## src/rtl/regfile_writeback_unit_pkg.sv

```systemverilog
// Shared constants and record types for the regfile write-back path.
package regfile_writeback_unit_pkg;

    localparam int unsigned NUM_PREGS = 64;
    localparam int unsigned PREG_W    = 7;
    localparam int unsigned DATA_W    = 32;
    localparam int unsigned NUM_IN    = 3;
    localparam int unsigned NUM_WR    = 2;
    localparam int unsigned DEPTH     = 8;
    localparam int unsigned PTR_W     = $clog2(DEPTH);
    localparam int unsigned CNT_W     = $clog2(DEPTH + 1);

    typedef struct packed {
        logic [PREG_W-1:0] prd;
        logic [DATA_W-1:0] data;
    } wbEntryStruct;

    typedef struct packed {
        logic              en;
        logic [PREG_W-1:0] rd;
        logic [DATA_W-1:0] data;
    } regReqStruct;

endpackage

```

## src/rtl/regfile_writeback_unit_if.sv

```systemverilog
// Completion-in / regfile-write-out bundle; slave is the write-back unit side.
interface regfile_writeback_unit_if;
    import regfile_writeback_unit_pkg::*;

    logic                     flush;
    logic [NUM_IN-1:0]        cmp_valid;
    logic                     cmp_ready;
    logic [NUM_IN*PREG_W-1:0] cmp_prd;
    logic [NUM_IN*DATA_W-1:0] cmp_data;
    logic                     drain_en;
    logic [NUM_WR-1:0]        wr_en;
    logic [NUM_WR*PREG_W-1:0] wr_rd;
    logic [NUM_WR*DATA_W-1:0] wr_data;
    logic [NUM_WR-1:0]        rdy_valid;
    logic [NUM_WR*PREG_W-1:0] rdy_prd;

    modport master (
        output flush, cmp_valid, cmp_prd, cmp_data, drain_en,
        input  cmp_ready, wr_en, wr_rd, wr_data, rdy_valid, rdy_prd
    );

    modport slave (
        input  flush, cmp_valid, cmp_prd, cmp_data, drain_en,
        output cmp_ready, wr_en, wr_rd, wr_data, rdy_valid, rdy_prd
    );

endinterface

```

## src/rtl/regfile_writeback_unit_wb_fifo_ptrs.sv

```systemverilog
// Head/tail/count bookkeeping for the write-back FIFO; pointers wrap modulo DEPTH.
module wb_fifo_ptrs
    import regfile_writeback_unit_pkg::*;
(
    input  logic             clk,
    input  logic             reset,
    input  logic             flush_i,
    input  logic [CNT_W-1:0] enq_cnt_i,
    input  logic [CNT_W-1:0] pop_cnt_i,
    output logic [PTR_W-1:0] head_o,
    output logic [PTR_W-1:0] tail_o,
    output logic [CNT_W-1:0] count_o,
    output logic             ready_o
);

    logic [PTR_W-1:0] head_q, head_d;
    logic [PTR_W-1:0] tail_q, tail_d;
    logic [CNT_W-1:0] count_q, count_d;

    always_comb begin
        head_d  = head_q + PTR_W'(pop_cnt_i);
        tail_d  = tail_q + PTR_W'(enq_cnt_i);
        count_d = count_q + enq_cnt_i - pop_cnt_i;
        if (flush_i) begin
            head_d  = '0;
            tail_d  = '0;
            count_d = '0;
        end
    end

    always_ff @(posedge clk) begin
        if (reset) begin
            head_q  <= '0;
            tail_q  <= '0;
            count_q <= '0;
        end else begin
            head_q  <= head_d;
            tail_q  <= tail_d;
            count_q <= count_d;
        end
    end

    // Only the registered count is used, so freshly drained slots are not reusable this cycle.
    assign ready_o = (CNT_W'(DEPTH) - count_q) >= CNT_W'(NUM_IN);

    assign head_o  = head_q;
    assign tail_o  = tail_q;
    assign count_o = count_q;

endmodule

```

## src/rtl/regfile_writeback_unit.sv

```systemverilog
// In-order completion buffer that drains onto the regfile write ports, dropping preg 0
// and holding back a second write to the same preg within one cycle.
module regfile_writeback_unit
    import regfile_writeback_unit_pkg::*;
(
    input  logic                           clk,
    input  logic                           reset,
    regfile_writeback_unit_if.slave        wb
);

    wbEntryStruct     mem_q [DEPTH];
    wbEntryStruct     lane_ent [NUM_IN];
    logic [PTR_W-1:0] lane_idx [NUM_IN];
    logic [NUM_IN-1:0] lane_we;
    wbEntryStruct     cand [NUM_WR];
    regReqStruct      req [NUM_WR];

    logic [PTR_W-1:0] head, tail;
    logic [CNT_W-1:0] count, enq_cnt, pop_cnt;
    logic             ready;
    logic             stop;

    wb_fifo_ptrs u_ptrs (
        .clk       (clk),
        .reset     (reset),
        .flush_i   (wb.flush),
        .enq_cnt_i (enq_cnt),
        .pop_cnt_i (pop_cnt),
        .head_o    (head),
        .tail_o    (tail),
        .count_o   (count),
        .ready_o   (ready)
    );

    // Valid lanes pack contiguously from tail in lane order.
    always_comb begin
        enq_cnt = '0;
        lane_we = '0;
        for (int unsigned l = 0; l < NUM_IN; l++) begin
            lane_ent[l].prd  = wb.cmp_prd[l*PREG_W +: PREG_W];
            lane_ent[l].data = wb.cmp_data[l*DATA_W +: DATA_W];
            lane_idx[l]      = tail + PTR_W'(enq_cnt);
            if (ready && !wb.flush && wb.cmp_valid[l]) begin
                lane_we[l] = 1'b1;
                enq_cnt    = enq_cnt + CNT_W'(1);
            end
        end
    end

    always_ff @(posedge clk) begin
        for (int unsigned l = 0; l < NUM_IN; l++) begin
            if (lane_we[l]) begin
                mem_q[lane_idx[l]] <= lane_ent[l];
            end
        end
    end

    // Eligibility is a prefix: once a candidate is out of range or repeats an
    // earlier written preg, it and every later candidate wait for a later cycle.
    always_comb begin
        pop_cnt = '0;
        stop    = !wb.drain_en || wb.flush;
        for (int unsigned j = 0; j < NUM_WR; j++) begin
            cand[j]     = mem_q[head + PTR_W'(j)];
            req[j]      = '0;
            req[j].rd   = cand[j].prd;
            req[j].data = cand[j].data;
            if (CNT_W'(j) >= count) begin
                stop = 1'b1;
            end
            for (int unsigned k = 0; k < j; k++) begin
                if (req[k].en && (req[k].rd == cand[j].prd)) begin
                    stop = 1'b1;
                end
            end
            if (!stop) begin
                pop_cnt   = pop_cnt + CNT_W'(1);
                req[j].en = (cand[j].prd != '0);
            end
        end
    end

    always_comb begin
        wb.wr_en   = '0;
        wb.wr_rd   = '0;
        wb.wr_data = '0;
        for (int unsigned j = 0; j < NUM_WR; j++) begin
            wb.wr_en[j]                    = req[j].en;
            wb.wr_rd[j*PREG_W +: PREG_W]   = req[j].rd;
            wb.wr_data[j*DATA_W +: DATA_W] = req[j].data;
        end
    end

    assign wb.cmp_ready = ready;
    assign wb.rdy_valid = wb.wr_en;
    assign wb.rdy_prd   = wb.wr_rd;

endmodule

```

## src/flat_wrapper.sv

```systemverilog
// flat-port wrapper written by rule: the top's interface ports become plain ports
module regfile_writeback_unit_flat import regfile_writeback_unit_pkg::*;
  (clk, reset, wb_flush, wb_cmp_valid, wb_cmp_prd, wb_cmp_data, wb_drain_en, wb_cmp_ready, wb_wr_en, wb_wr_rd, wb_wr_data, wb_rdy_valid, wb_rdy_prd);
  regfile_writeback_unit_if wb_i ();
  input  logic clk;
  input  logic reset;
  input wire logic [$bits(wb_i.flush)-1:0] wb_flush;
  input wire logic [$bits(wb_i.cmp_valid)-1:0] wb_cmp_valid;
  input wire logic [$bits(wb_i.cmp_prd)-1:0] wb_cmp_prd;
  input wire logic [$bits(wb_i.cmp_data)-1:0] wb_cmp_data;
  input wire logic [$bits(wb_i.drain_en)-1:0] wb_drain_en;
  output wire logic [$bits(wb_i.cmp_ready)-1:0] wb_cmp_ready;
  output wire logic [$bits(wb_i.wr_en)-1:0] wb_wr_en;
  output wire logic [$bits(wb_i.wr_rd)-1:0] wb_wr_rd;
  output wire logic [$bits(wb_i.wr_data)-1:0] wb_wr_data;
  output wire logic [$bits(wb_i.rdy_valid)-1:0] wb_rdy_valid;
  output wire logic [$bits(wb_i.rdy_prd)-1:0] wb_rdy_prd;
  assign wb_i.flush = wb_flush;
  assign wb_i.cmp_valid = wb_cmp_valid;
  assign wb_i.cmp_prd = wb_cmp_prd;
  assign wb_i.cmp_data = wb_cmp_data;
  assign wb_i.drain_en = wb_drain_en;
  assign wb_cmp_ready = wb_i.cmp_ready;
  assign wb_wr_en = wb_i.wr_en;
  assign wb_wr_rd = wb_i.wr_rd;
  assign wb_wr_data = wb_i.wr_data;
  assign wb_rdy_valid = wb_i.rdy_valid;
  assign wb_rdy_prd = wb_i.rdy_prd;
  regfile_writeback_unit u_core (.clk(clk), .reset(reset), .wb(wb_i));
endmodule
```

## config.mk

```make
export PLATFORM = ihp-sg13g2
export DESIGN_NAME = regfile_writeback_unit_flat
export DESIGN_NICKNAME = d
export VERILOG_FILES = /design/src/rtl/regfile_writeback_unit_pkg.sv /design/src/rtl/regfile_writeback_unit_if.sv /design/src/rtl/regfile_writeback_unit_wb_fifo_ptrs.sv /design/src/rtl/regfile_writeback_unit.sv /design/src/flat_wrapper.sv
export SDC_FILE = /design/constraint.sdc
export NUM_CORES = 1
export LEC_CHECK = 0
export BUFFER_PORTS_ARGS = -buffer_cell sg13g2_buf_1
export CAP_MARGIN = 15
export CORE_MARGIN = 20
export CORE_UTILIZATION = 55
export CTS_CLUSTER_DIAMETER = 60
export DETAILED_ROUTE_END_ITERATION = 10
export PLACE_DENSITY = 0.81
export SYNTH_ARGS = -nofsm -noshare
export SYNTH_HDL_FRONTEND = slang
export SYNTH_SLANG_ARGS = --single-unit
```

## constraint.sdc

```tcl
create_clock -name clk -period 2.2 [get_ports clk]
set_input_delay 0.11 -clock clk [delete_from_list [all_inputs] [get_ports clk]]
set_output_delay 0.11 -clock clk [all_outputs]
set_load 0.02 [all_outputs]
```

==> out/results.ini, run 1 <==
[logic_synthesis]
yosysSeqAreaShare = 0.356
synth_top_cells_by_area = dfrbpq_1 (36%), nand2_1 (13%), mux2_1 (12%), o21ai_1 (10%), mux4_1 (7.0%)
yosys_warnings = 1
synth_xor_area_frac = 0.00557
ys_ff_latch = 322
synth-simple-area-share = 0.199
muxShareOfSynthArea = 0.188
synth_cells = 3091
synth_cell_types = 36
yosys-top-cells-count = nand2_1 (798), o21ai_1 (493), dfrbpq_1 (322)
synth.avg_cell_area_um2 = 14.3
synth_compound_area_frac = 0.167
syn_area_um2 = 44300
synth_comb_area_leader = simple AND/OR/NAND/NOR gates
yosysMostFrequentCell = nand2_1
ys.flop_type = dfrbpq_1
synth_top_area_frac = 0.356
yosys.area.top_type = dfrbpq_1

[drt]
drtAntennaViolNets = 0
vias = 24000
drc = 0
first_pass_iters = 5
initialDrtViolationCount = 1786
drt_wl_total_um = 113000
routedWlPerCell_um = 30.3
avgViaCountPerCell = 6.44

[setup_path]
slowest_stage = mux2_1
crit_start = u_core.u_ptrs.head_o[1]$_SDFF_PP0_
cp-end-kind = register
r2r-start = u_core.u_ptrs.head_o[1]$_SDFF_PP0_
path_max_fanout = 4
critPathArrivalTime_ns = 2.30
worst-setup-path-type = reg -> reg
cp_common_cell = mux2_1
worst_ep_required_time_ns = 2.36
start_kind = register
path_cells = and2_2 > xnor2_1 > buf_2 > mux2_2 > a21o_1 > a221oi_1 > nand4_1 > mux2_1 > a221oi_1 > mux2_1 > mux2_1
critPathMaxStageDelay_ns = 0.21

[die]
die_y_um = 324
dieArea_um2 = 105000
io_pins = 221
rows = 74
core_um2 = 79400
initial_core_util = 0.559
die_x_um = 324
num_tap_cells = 0

[clocking]
cts_buffers = 56
clkLatencyLatePin_ns = 0.28
cts_root_buf = buf_16
cts.sinks = 322
htree_levels = 3
cts_buffer_depth = 3
path_clk_slew_ns = 0.02
ctsHoldBuffers = 0
tritoncts = done

[place]
port_buffers = 220
dpl_worst_slack_ns = -0.00596
gp_congestion = 0.528
hpwl_um = 87000

[timing]
hold_viol = 0
drv_fanout = 0
relSlewSlack = 0.811
tns_ns = 0
layout_min_cycle_time_ns = 2.13
max_freq_ghz = 0.469
max_slew.worst_pin.slew_ns = 0.473
drv_slew = 0
clock_skew_ns = 0.00629
whs_ns = 0.0960
fin_ws_ns = 0.0671
period_share = 0.969
setup_violations = 0

[layout]
diodes = 0
areaGrowthSynthToFinish_pct = 16.4
drive_above_1_share = 0.0658
nets = 3832

[power]
p_total_mw = 21.2
power_density_nw_per_um2 = 412
leakagePower_nw = 2050
max-vdd-ir-drop_mv = 14.8

[flow_run]
cap_violations = 0

[hold_path]
min_from = wb_cmp_data[76]
hold_path.class = in -> reg

[grt]
gr-total-overflow = 0
track_usage = 0.137
antenna_found_initial = 0
grt_pass1_vias = 22600
grt_pass1_wl_um = 167000
grt_start_max_net_pins = 9

[run_status]
status = complete, no violations

state kept, by name, summed over array words and instances, names as in the netlist:
signal and count:
u_core.mem_q 312, u_core.u_ptrs.head_o 3, u_core.u_ptrs.count_o 4, u_core.u_ptrs.tail_o 3
where the power goes:
part	internal, mW	switching (mW)	total, mW
Sequential	10.0	0.758	10.8
Clock	4.06	2.00	6.06
Combinational	1.99	2.44	4.42
stage by stage:
stage	util	instance area [um^2]	cells
finish	0.650	51600	3725
global route	0.650	51600	3725
CTS	0.648	51400	3715
detailed placement	0.611	48500	3640
global placement	0.611	48500	3640
floorplan	-	46700	3412
kinds of logic after synthesis:
logic type | after synthesis
simple gates | 1133
compound gates | 808
buf+inv | 440
mux | 370
flops | 322
xor+xnor | 17
other cells | 1
area by class of cell:
class | count | area, um^2
multi-input combinational | 2328 | 24800
tie | 322 | 2340
clock buffer | 61 | 2770
timing repair buffer | 659 | 5670
sequential | 322 | 15800
fill | 4021 | 27700
inverter | 19 | 114
clock inverter | 14 | 107
placed cells by master, fill, tap and decap left out, drive strengths merged, types with 5 or more instances in the layout:
| master | netlist | layout |
|---|---|---|
| a21o | 7 | 7 |
| a21oi | 292 | 292 |
| a221oi | 5 | 5 |
| a22oi | 11 | 11 |
| and2 | 16 | 16 |
| and3 | 5 | 5 |
| buf | 421 | 720 |
| dfrbpq | 322 | 322 |
| inv | 19 | 33 |
| mux2 | 289 | 289 |
| mux4 | 81 | 81 |
| nand2 | 798 | 798 |
| nand2b | 57 | 57 |
| nand3 | 130 | 130 |
| nor2 | 44 | 44 |
| nor2b | 46 | 46 |
| nor3 | 14 | 14 |
| o21ai | 493 | 493 |
| or2 | 9 | 9 |
| or3 | 5 | 5 |
| tiehi | 1 | 322 |
| xnor2 | 12 | 12 |
| xor2 | 5 | 5 |
critical path: cells and delay by family (launching register included):
family / cells / cell delay, ns
muxes: 4 / 0.71
AOI/OAI and AO/OA: 3 / 0.47
and+or+nand+nor: 2 / 0.32
DFF: 1 / 0.20
xor gates and xnor gates: 1 / 0.16
buffers and inverters: 1 / 0.16
what timing repair did:
action,in CTS,in global routing
setup buffers,0,10
gates cloned,0,0
resized for setup,27,27
setup endpoints to repair,36,134
pin swaps,0,6
layer usage:
metal / GRT usage / vias to the layer above / part of all wire / routed length [um]
Metal1: - / 11800 / - / -
Metal2: 0.339 / 11000 / 0.48 / 54400
Metal3: 0.212 / 1200 / 0.43 / 48800
Metal4: 0.00897 / 32 / 0.083 / 9370
Metal5: 0 / - / 0.0015 / 165
path summary, 6_finish.rpt:
| path | endpoint | slack (ns) | depth (start not counted) |
|---|---|---|---|
| max | u_core.u_ptrs.count_o[3]$_SDFF_PP0_ | 0.07 | 11 |
| min | u_core.mem_q[7][12]$_DFFE_PP_ | 0.1 | 3 |
| max reg2reg | u_core.u_ptrs.count_o[3]$_SDFF_PP0_ | 0.07 | 11 |
| min reg2reg | u_core.mem_q[3][21]$_DFFE_PP_ | 0.28 | 2 |
No activity file was read; power rests on OpenSTA's default activity.
==> run 2: changes to the inputs <==
GPL_TIMING_DRIVEN = 0   (was not set)
==> out/results.ini, run 2 (synthesis gave the netlist of run 1 again) <==
[run_status]
status = complete, but fails checks  ; was complete, no violations
violations = negative setup slack

[grt]
grt_pass1_vias = 25100  ; was 22600
track_usage = 0.187  ; was 0.137
grt_pass1_wl_um = 214000  ; was 167000 um
grt_start_max_net_pins = 9  ; unchanged
antenna_found_initial = 0  ; unchanged
gr-total-overflow = 0  ; unchanged

[clocking]
cts_root_buf = buf_16  ; unchanged
cts_buffer_depth = 3  ; unchanged
path_clk_slew_ns = 0.03  ; was 0.02 ns
tritoncts = done  ; unchanged
htree_levels = 3  ; unchanged
cts_buffers = 56  ; unchanged
cts.sinks = 322  ; unchanged
clkLatencyLatePin_ns = 0.29  ; was 0.28 ns

[timing]
relSlewSlack = 0.815  ; was 0.811
max_freq_ghz = 0.422  ; was 0.469 GHz
period_share = 1.08  ; was 0.969
fin_ws_ns = -0.172  ; was 0.0671 ns
max_slew.worst_pin.slew_ns = 0.463  ; was 0.473 ns
drv_fanout = 0  ; unchanged
tns_ns = -6.06  ; was 0 ns
setup_violations = 128  ; was 0
drv_slew = 0  ; unchanged
rsz0062_at_grt = true
clock_skew_ns = 0.0102  ; was 0.00629 ns
layout_min_cycle_time_ns = 2.37  ; was 2.13 ns
hold_viol = 0  ; unchanged

[drt]
dr_wl_metal3_um = 68800  ; was 48800 um
wl_metal4_um = 30100  ; was 9370 um
drtAntennaViolNets = 0  ; unchanged
routedWlPerCell_um = 42.5  ; was 30.3 um
vias = 29000  ; was 24000
drc = 0  ; unchanged
wl_metal2_um = 61500  ; was 54400 um
avgViaCountPerCell = 7.42  ; was 6.44
initialDrtViolationCount = 3644  ; was 1786
drt_wl_total_um = 166000  ; was 113000 um
first_pass_iters = 5  ; unchanged

[die]
dieArea_um2 = 105000  ; unchanged
num_tap_cells = 0  ; unchanged
io_pins = 221  ; unchanged
core_um2 = 79400  ; unchanged
die_x_um = 324  ; unchanged
die_y_um = 324  ; unchanged
rows = 74  ; unchanged
initial_core_util = 0.559  ; unchanged

[layout]
final_cell_area_um2 = 55600  ; was 51600 um^2
largest_reg_flops = 312  ; unchanged
diodes = 0  ; unchanged
final_common_cell = nand2_1  ; unchanged
ff_latch_area_um2 = 15800  ; about the same
areaGrowthSynthToFinish_pct = 25.5  ; was 16.4%
multi_input_area_um2 = 24900  ; was 24800 um^2
nFillCells = 3515  ; was 4021
layout_common_cells = nand2_1 (795), o21ai_1 (493), buf_1 (472)  ; was nand2_1 (798), buf_1 (499), o21ai_1 (493)
drive_above_1_share = 0.123  ; was 0.0658
nets = 4012  ; was 3832
final_util = 0.701  ; was 0.650

[place]
hpwl_um = 118000  ; was 87000 um
gp_congestion = 0.532  ; was 0.528
place_area_um2 = 49100  ; was 48500 um^2
dpl_worst_slack_ns = -1.37  ; was -0.00596 ns
port_buffers = 99  ; was 220

[flow_run]
cap_violations = 0  ; unchanged

[power]
p_total_mw = 22.2  ; was 21.2 mW
leakagePower_nw = 1940  ; was 2050 nW
power_density_nw_per_um2 = 399  ; was 412 nW/um^2
max-vdd-ir-drop_mv = 10.4  ; was 14.8 mV

[setup_path]
cp-end-kind = register  ; unchanged
critPathArrivalTime_ns = 2.49  ; was 2.30 ns
r2r-start = u_core.u_ptrs.count_o[1]$_SDFF_PP0_  ; was u_core.u_ptrs.head_o[1]$_SDFF_PP0_
worst_ep_required_time_ns = 2.32  ; was 2.36 ns
path_max_fanout = 8  ; was 4
crit_start = u_core.u_ptrs.count_o[1]$_SDFF_PP0_  ; was u_core.u_ptrs.head_o[1]$_SDFF_PP0_
start_kind = register  ; unchanged
worst-setup-path-type = reg -> reg  ; unchanged

[hold_path]
min_from = wb_cmp_prd[16]  ; was wb_cmp_data[76]
hold_path.class = in -> reg  ; unchanged

[run 2: changes by cell type in the layout (fill, tap and decap cells not counted), sizes merged]
cell / delta
inv: +4
buf: +184
[run 2: per-stage QoR]
step,std cells,hold WS [ns]
after global routing,3913,0.0573
final,3913,0.102
after global placement,3511,0.271
after floorplan,3412,0.254
after detailed placement,3749,0.277
after CTS,3883,0.0463
[run 2: metal layers]
layer   share of wire  track usage
Metal2           0.37        0.398
Metal3           0.41        0.300
Metal4           0.18       0.0433
Metal5          0.036       0.0169
[run 2: final timing paths]
kind / depth (start not counted) / slack [ns] / to
setup / recovery: 17 / -0.17 / u_core.mem_q[0][37]$_DFFE_PP_
hold / removal: 3 / 0.10 / u_core.mem_q[7][34]$_DFFE_PP_
setup reg to reg: 17 / -0.17 / u_core.mem_q[0][37]$_DFFE_PP_
hold reg to reg: 2 / 0.28 / u_core.mem_q[5][25]$_DFFE_PP_
[run 2: timing repair]
item                                    4_1_cts  5_1_grt
pin swaps                                    16       36
endpoints found under the setup margin      365      298
hold buffers                                  0        0
setup buffers                                63       48
resized for setup                           294      296
[run 2: area by class of cell]
type | count | share of cell area
multi-input combinational | 2328 | 0.448
sequential | 322 | 0.284
timing repair buffer | 436 | 0.0971
buffer | 403 | 0.0748
clock buffer | 65 | 0.0503
tie | 322 | 0.0420
clock inverter | 18 | 0.00209
inverter | 19 | 0.00205
[run 2: power by group]
part	internal (mW)	switching, mW
logic	2.30	2.90
registers	10.0	0.737
clock network	4.10	2.14
[run 2: worst max-delay path, stage by stage (launching register included)]
cell	delay (ns)
dfrbpq_2	0.19
buf_1	0.08
nand3b_1	0.06
o21ai_1	0.08
buf_1	0.10
nor2_2	0.16
nand2_2	0.15
buf_1	0.11
nor2_1	0.06
buf_1	0.14
buf_2	0.16
buf_4	0.17
buf_2	0.15
buf_4	0.16
nand2_1	0.09
nand3_1	0.07
o21ai_1	0.06
o21ai_1	0.20
==> run 3: changes to the inputs <==
SKIP_LAST_GASP = 1   (was not set)
==> out/results.ini, run 3 (synthesis gave the netlist of run 1 again) <==
[setup_path]
cp_common_cell = buf_2  ; was buf_1
worst_ep_required_time_ns = 2.35  ; was 2.32 ns
timing.rr.end = u_core.mem_q[5][37]$_DFFE_PP_  ; was u_core.mem_q[0][37]$_DFFE_PP_
r2r_setup_slack_ns = -0.22  ; was -0.17 ns
r2r-start = u_core.u_ptrs.count_o[1]$_SDFF_PP0_  ; unchanged
worst-setup-path-type = reg -> reg  ; unchanged
critPathMaxStageDelay_ns = 0.19  ; was 0.20 ns
path_max_fanout = 8  ; unchanged
start_kind = register  ; unchanged
cp-end-kind = register  ; unchanged
critPathArrivalTime_ns = 2.56  ; was 2.49 ns
reg2reg_depth = 17  ; unchanged
path_cells = buf_1 > nand3b_1 > o21ai_1 > buf_1 > nor2_2 > nand2_2 > nor2_1 > buf_2 > nand2_1 > buf_4 > buf_2 > buf_2 > buf_2 > nand2_1 > a21oi_1 > a21oi_1 > o21ai_1  ; was buf_1 > nand3b_1 > o21ai_1 > buf_1 > nor2_2 > nand2_2 > buf_1 > nor2_1 > buf_1 > buf_2 > buf_4 > buf_2 > buf_4 > nand2_1 > nand3_1 > o21ai_1 > o21ai_1
slowest_stage = dfrbpq_2  ; was o21ai_1

[timing]
hold_viol = 0  ; unchanged
max_freq_ghz = 0.414  ; was 0.422 GHz
drv_fanout = 0  ; unchanged
setup_violations = 85  ; was 128
drv_slew = 0  ; unchanged
relSlewSlack = 0.802  ; was 0.815
clock_skew_ns = 0.0147  ; was 0.0102 ns
max_slew.worst_pin.slew_ns = 0.495  ; was 0.463 ns
period_share = 1.10  ; was 1.08
layout_min_cycle_time_ns = 2.42  ; was 2.37 ns
fin_ws_ns = -0.215  ; was -0.172 ns
rsz0062_at_grt = true  ; unchanged

[grt]
gr-total-overflow = 0  ; unchanged
grt_pass1_vias = 25100  ; about the same
track_usage = 0.188  ; was 0.187
grt_start_max_net_pins = 9  ; unchanged
antenna_found_initial = 0  ; unchanged
grt_pass1_wl_um = 215000  ; was 214000 um

[drt]
wl_metal4_um = 32700  ; was 30100 um
routedWlPerCell_um = 43.7  ; was 42.5 um
dr_wl_metal3_um = 69400  ; was 68800 um
drc = 0  ; unchanged
drtAntennaViolNets = 0  ; unchanged
drt_wl_total_um = 171000  ; was 166000 um
first_pass_iters = 6  ; was 5
initialDrtViolationCount = 3580  ; was 3644
avgViaCountPerCell = 7.50  ; was 7.42
vias = 29400  ; was 29000
wl_metal2_um = 62400  ; was 61500 um

[hold_path]
min_to = u_core.mem_q[7][35]$_DFFE_PP_  ; was u_core.mem_q[7][34]$_DFFE_PP_
min_from = wb_cmp_prd[17]  ; was wb_cmp_prd[16]
whs_path_depth = 3  ; unchanged
hold_path.class = in -> reg  ; unchanged

[layout]
final_common_cell = nand2_1  ; unchanged
largest_reg_flops = 312  ; unchanged
layout_common_cells = nand2_1 (797), o21ai_1 (493), buf_1 (470)  ; was nand2_1 (795), o21ai_1 (493), buf_1 (472)
nets = 4014  ; was 4012
nFillCells = 3498  ; was 3515
final_util = 0.704  ; was 0.701
stdcell_count = 3915  ; was 3913
areaGrowthSynthToFinish_pct = 25.9  ; was 25.5%
drive_above_1_share = 0.123  ; about the same
diodes = 0  ; unchanged

[clocking]
cts_buffers = 56  ; unchanged
clkLatencyLatePin_ns = 0.29  ; about the same
cts.sinks = 322  ; unchanged
tritoncts = done  ; unchanged
cts_buffer_depth = 3  ; unchanged
cts_root_buf = buf_16  ; unchanged
htree_levels = 3  ; unchanged
path_clk_slew_ns = 0.03  ; about the same

[power]
max-vdd-ir-drop_mv = 8.94  ; was 10.4 mV
power_density_nw_per_um2 = 400  ; was 399 nW/um^2
leakagePower_nw = 1940  ; about the same

[die]
die_y_um = 324  ; unchanged
core_um2 = 79400  ; unchanged
io_pins = 221  ; unchanged
num_tap_cells = 0  ; unchanged
initial_core_util = 0.559  ; unchanged
die_x_um = 324  ; unchanged
dieArea_um2 = 105000  ; unchanged
rows = 74  ; unchanged

[place]
gp_congestion = 0.532  ; unchanged
dpl_worst_slack_ns = -1.37  ; unchanged
post-place-cells = 3749  ; unchanged
port_buffers = 99  ; unchanged
hpwl_um = 118000  ; unchanged

[run_status]
status = complete, but fails checks  ; unchanged
violations = negative setup slack  ; unchanged

[flow_run]
cap_violations = 0  ; unchanged

-- run 3: cell types whose count changed in the layout (fill, tap and decap cells not counted), sizes merged --
cell  delta
buf      +2
-- run 3: worst max-delay path by stage --
stage | to | startpoint
6_report | u_core.mem_q[5][37]$_DFFE_PP_ | u_core.u_ptrs.count_o[1]$_SDFF_PP0_
5_1_grt | u_core.mem_q[2][38]$_DFFE_PP_ | u_core.u_ptrs.count_o[1]$_SDFF_PP0_
4_1_cts | wb_cmp_ready | u_core.u_ptrs.count_o[1]$_SDFF_PP0_
3_5_place_dp | wb_wr_data[32] | u_core.u_ptrs.head_o[0]$_SDFF_PP0_
3_3_place_gp | u_core.u_ptrs.count_o[3]$_SDFF_PP0_ | u_core.u_ptrs.head_o[0]$_SDFF_PP0_
2_1_floorplan | u_core.u_ptrs.count_o[3]$_SDFF_PP0_ | u_core.u_ptrs.head_o[0]$_SDFF_PP0_
-- run 3: where the power goes --
group | switching (mW) | total, mW | internal (mW)
Sequential | 0.769 | 10.8 | 10.0
Combinational | 2.99 | 5.31 | 2.33
Clock | 2.15 | 6.25 | 4.10
Total | 5.90 | 22.3 | 16.4
-- run 3: critical path, delay by kind of cell (launching register included) --
family	cells	cell delay (ns)
AO/OA/AOI/OAI	4	0.45
buffers and inverters	7	0.91
flip-flops	1	0.19
AND/OR/NAND/NOR	6	0.72
-- run 3: repair_timing --
action / 4_1_cts / 5_1_grt
pin swaps: 16 / 49
setup buffers: 63 / 52
resized for setup: 292 / 317
endpoints found under the setup margin: 365 / 298
hold buffers: 0 / 0
-- run 3: layer usage --
layer / vias to the layer above / track usage / part of all wire
Metal5: - / 0.0167 / 0.038
Metal4: 563 / 0.0450 / 0.19
Metal3: 3467 / 0.300 / 0.41
Metal2: 13200 / 0.401 / 0.36
Metal1: 12200 / - / -
-- run 3: metrics by stage --
step / TNS, ns / instance area [um^2] / hold WS [ns] / power, mW
floorplan: 0 / 46700 / 0.254 / 13.8
global placement: -2.13 / 47400 / 0.271 / 15.0
detailed placement: -140.80 / 49100 / 0.277 / 15.3
CTS: -0.0780 / 53700 / 0.0463 / 21.5
global route: -16.57 / 55800 / 0.0461 / 22.8
finish: -3.74 / 55800 / 0.0999 / 22.3
-- run 3: final cells by class --
type | count | area [um^2] | share of cell area
plain buffers | 401 | 4250 | 0.0761
clock buffers | 65 | 2800 | 0.0501
clock inverters | 18 | 116 | 0.00208
inverters | 19 | 114 | 0.00205
multi-input cells | 2328 | 24900 | 0.446
flip-flops and latches | 322 | 15800 | 0.283
tie cells | 322 | 2340 | 0.0419
repair buffers | 440 | 5530 | 0.0991
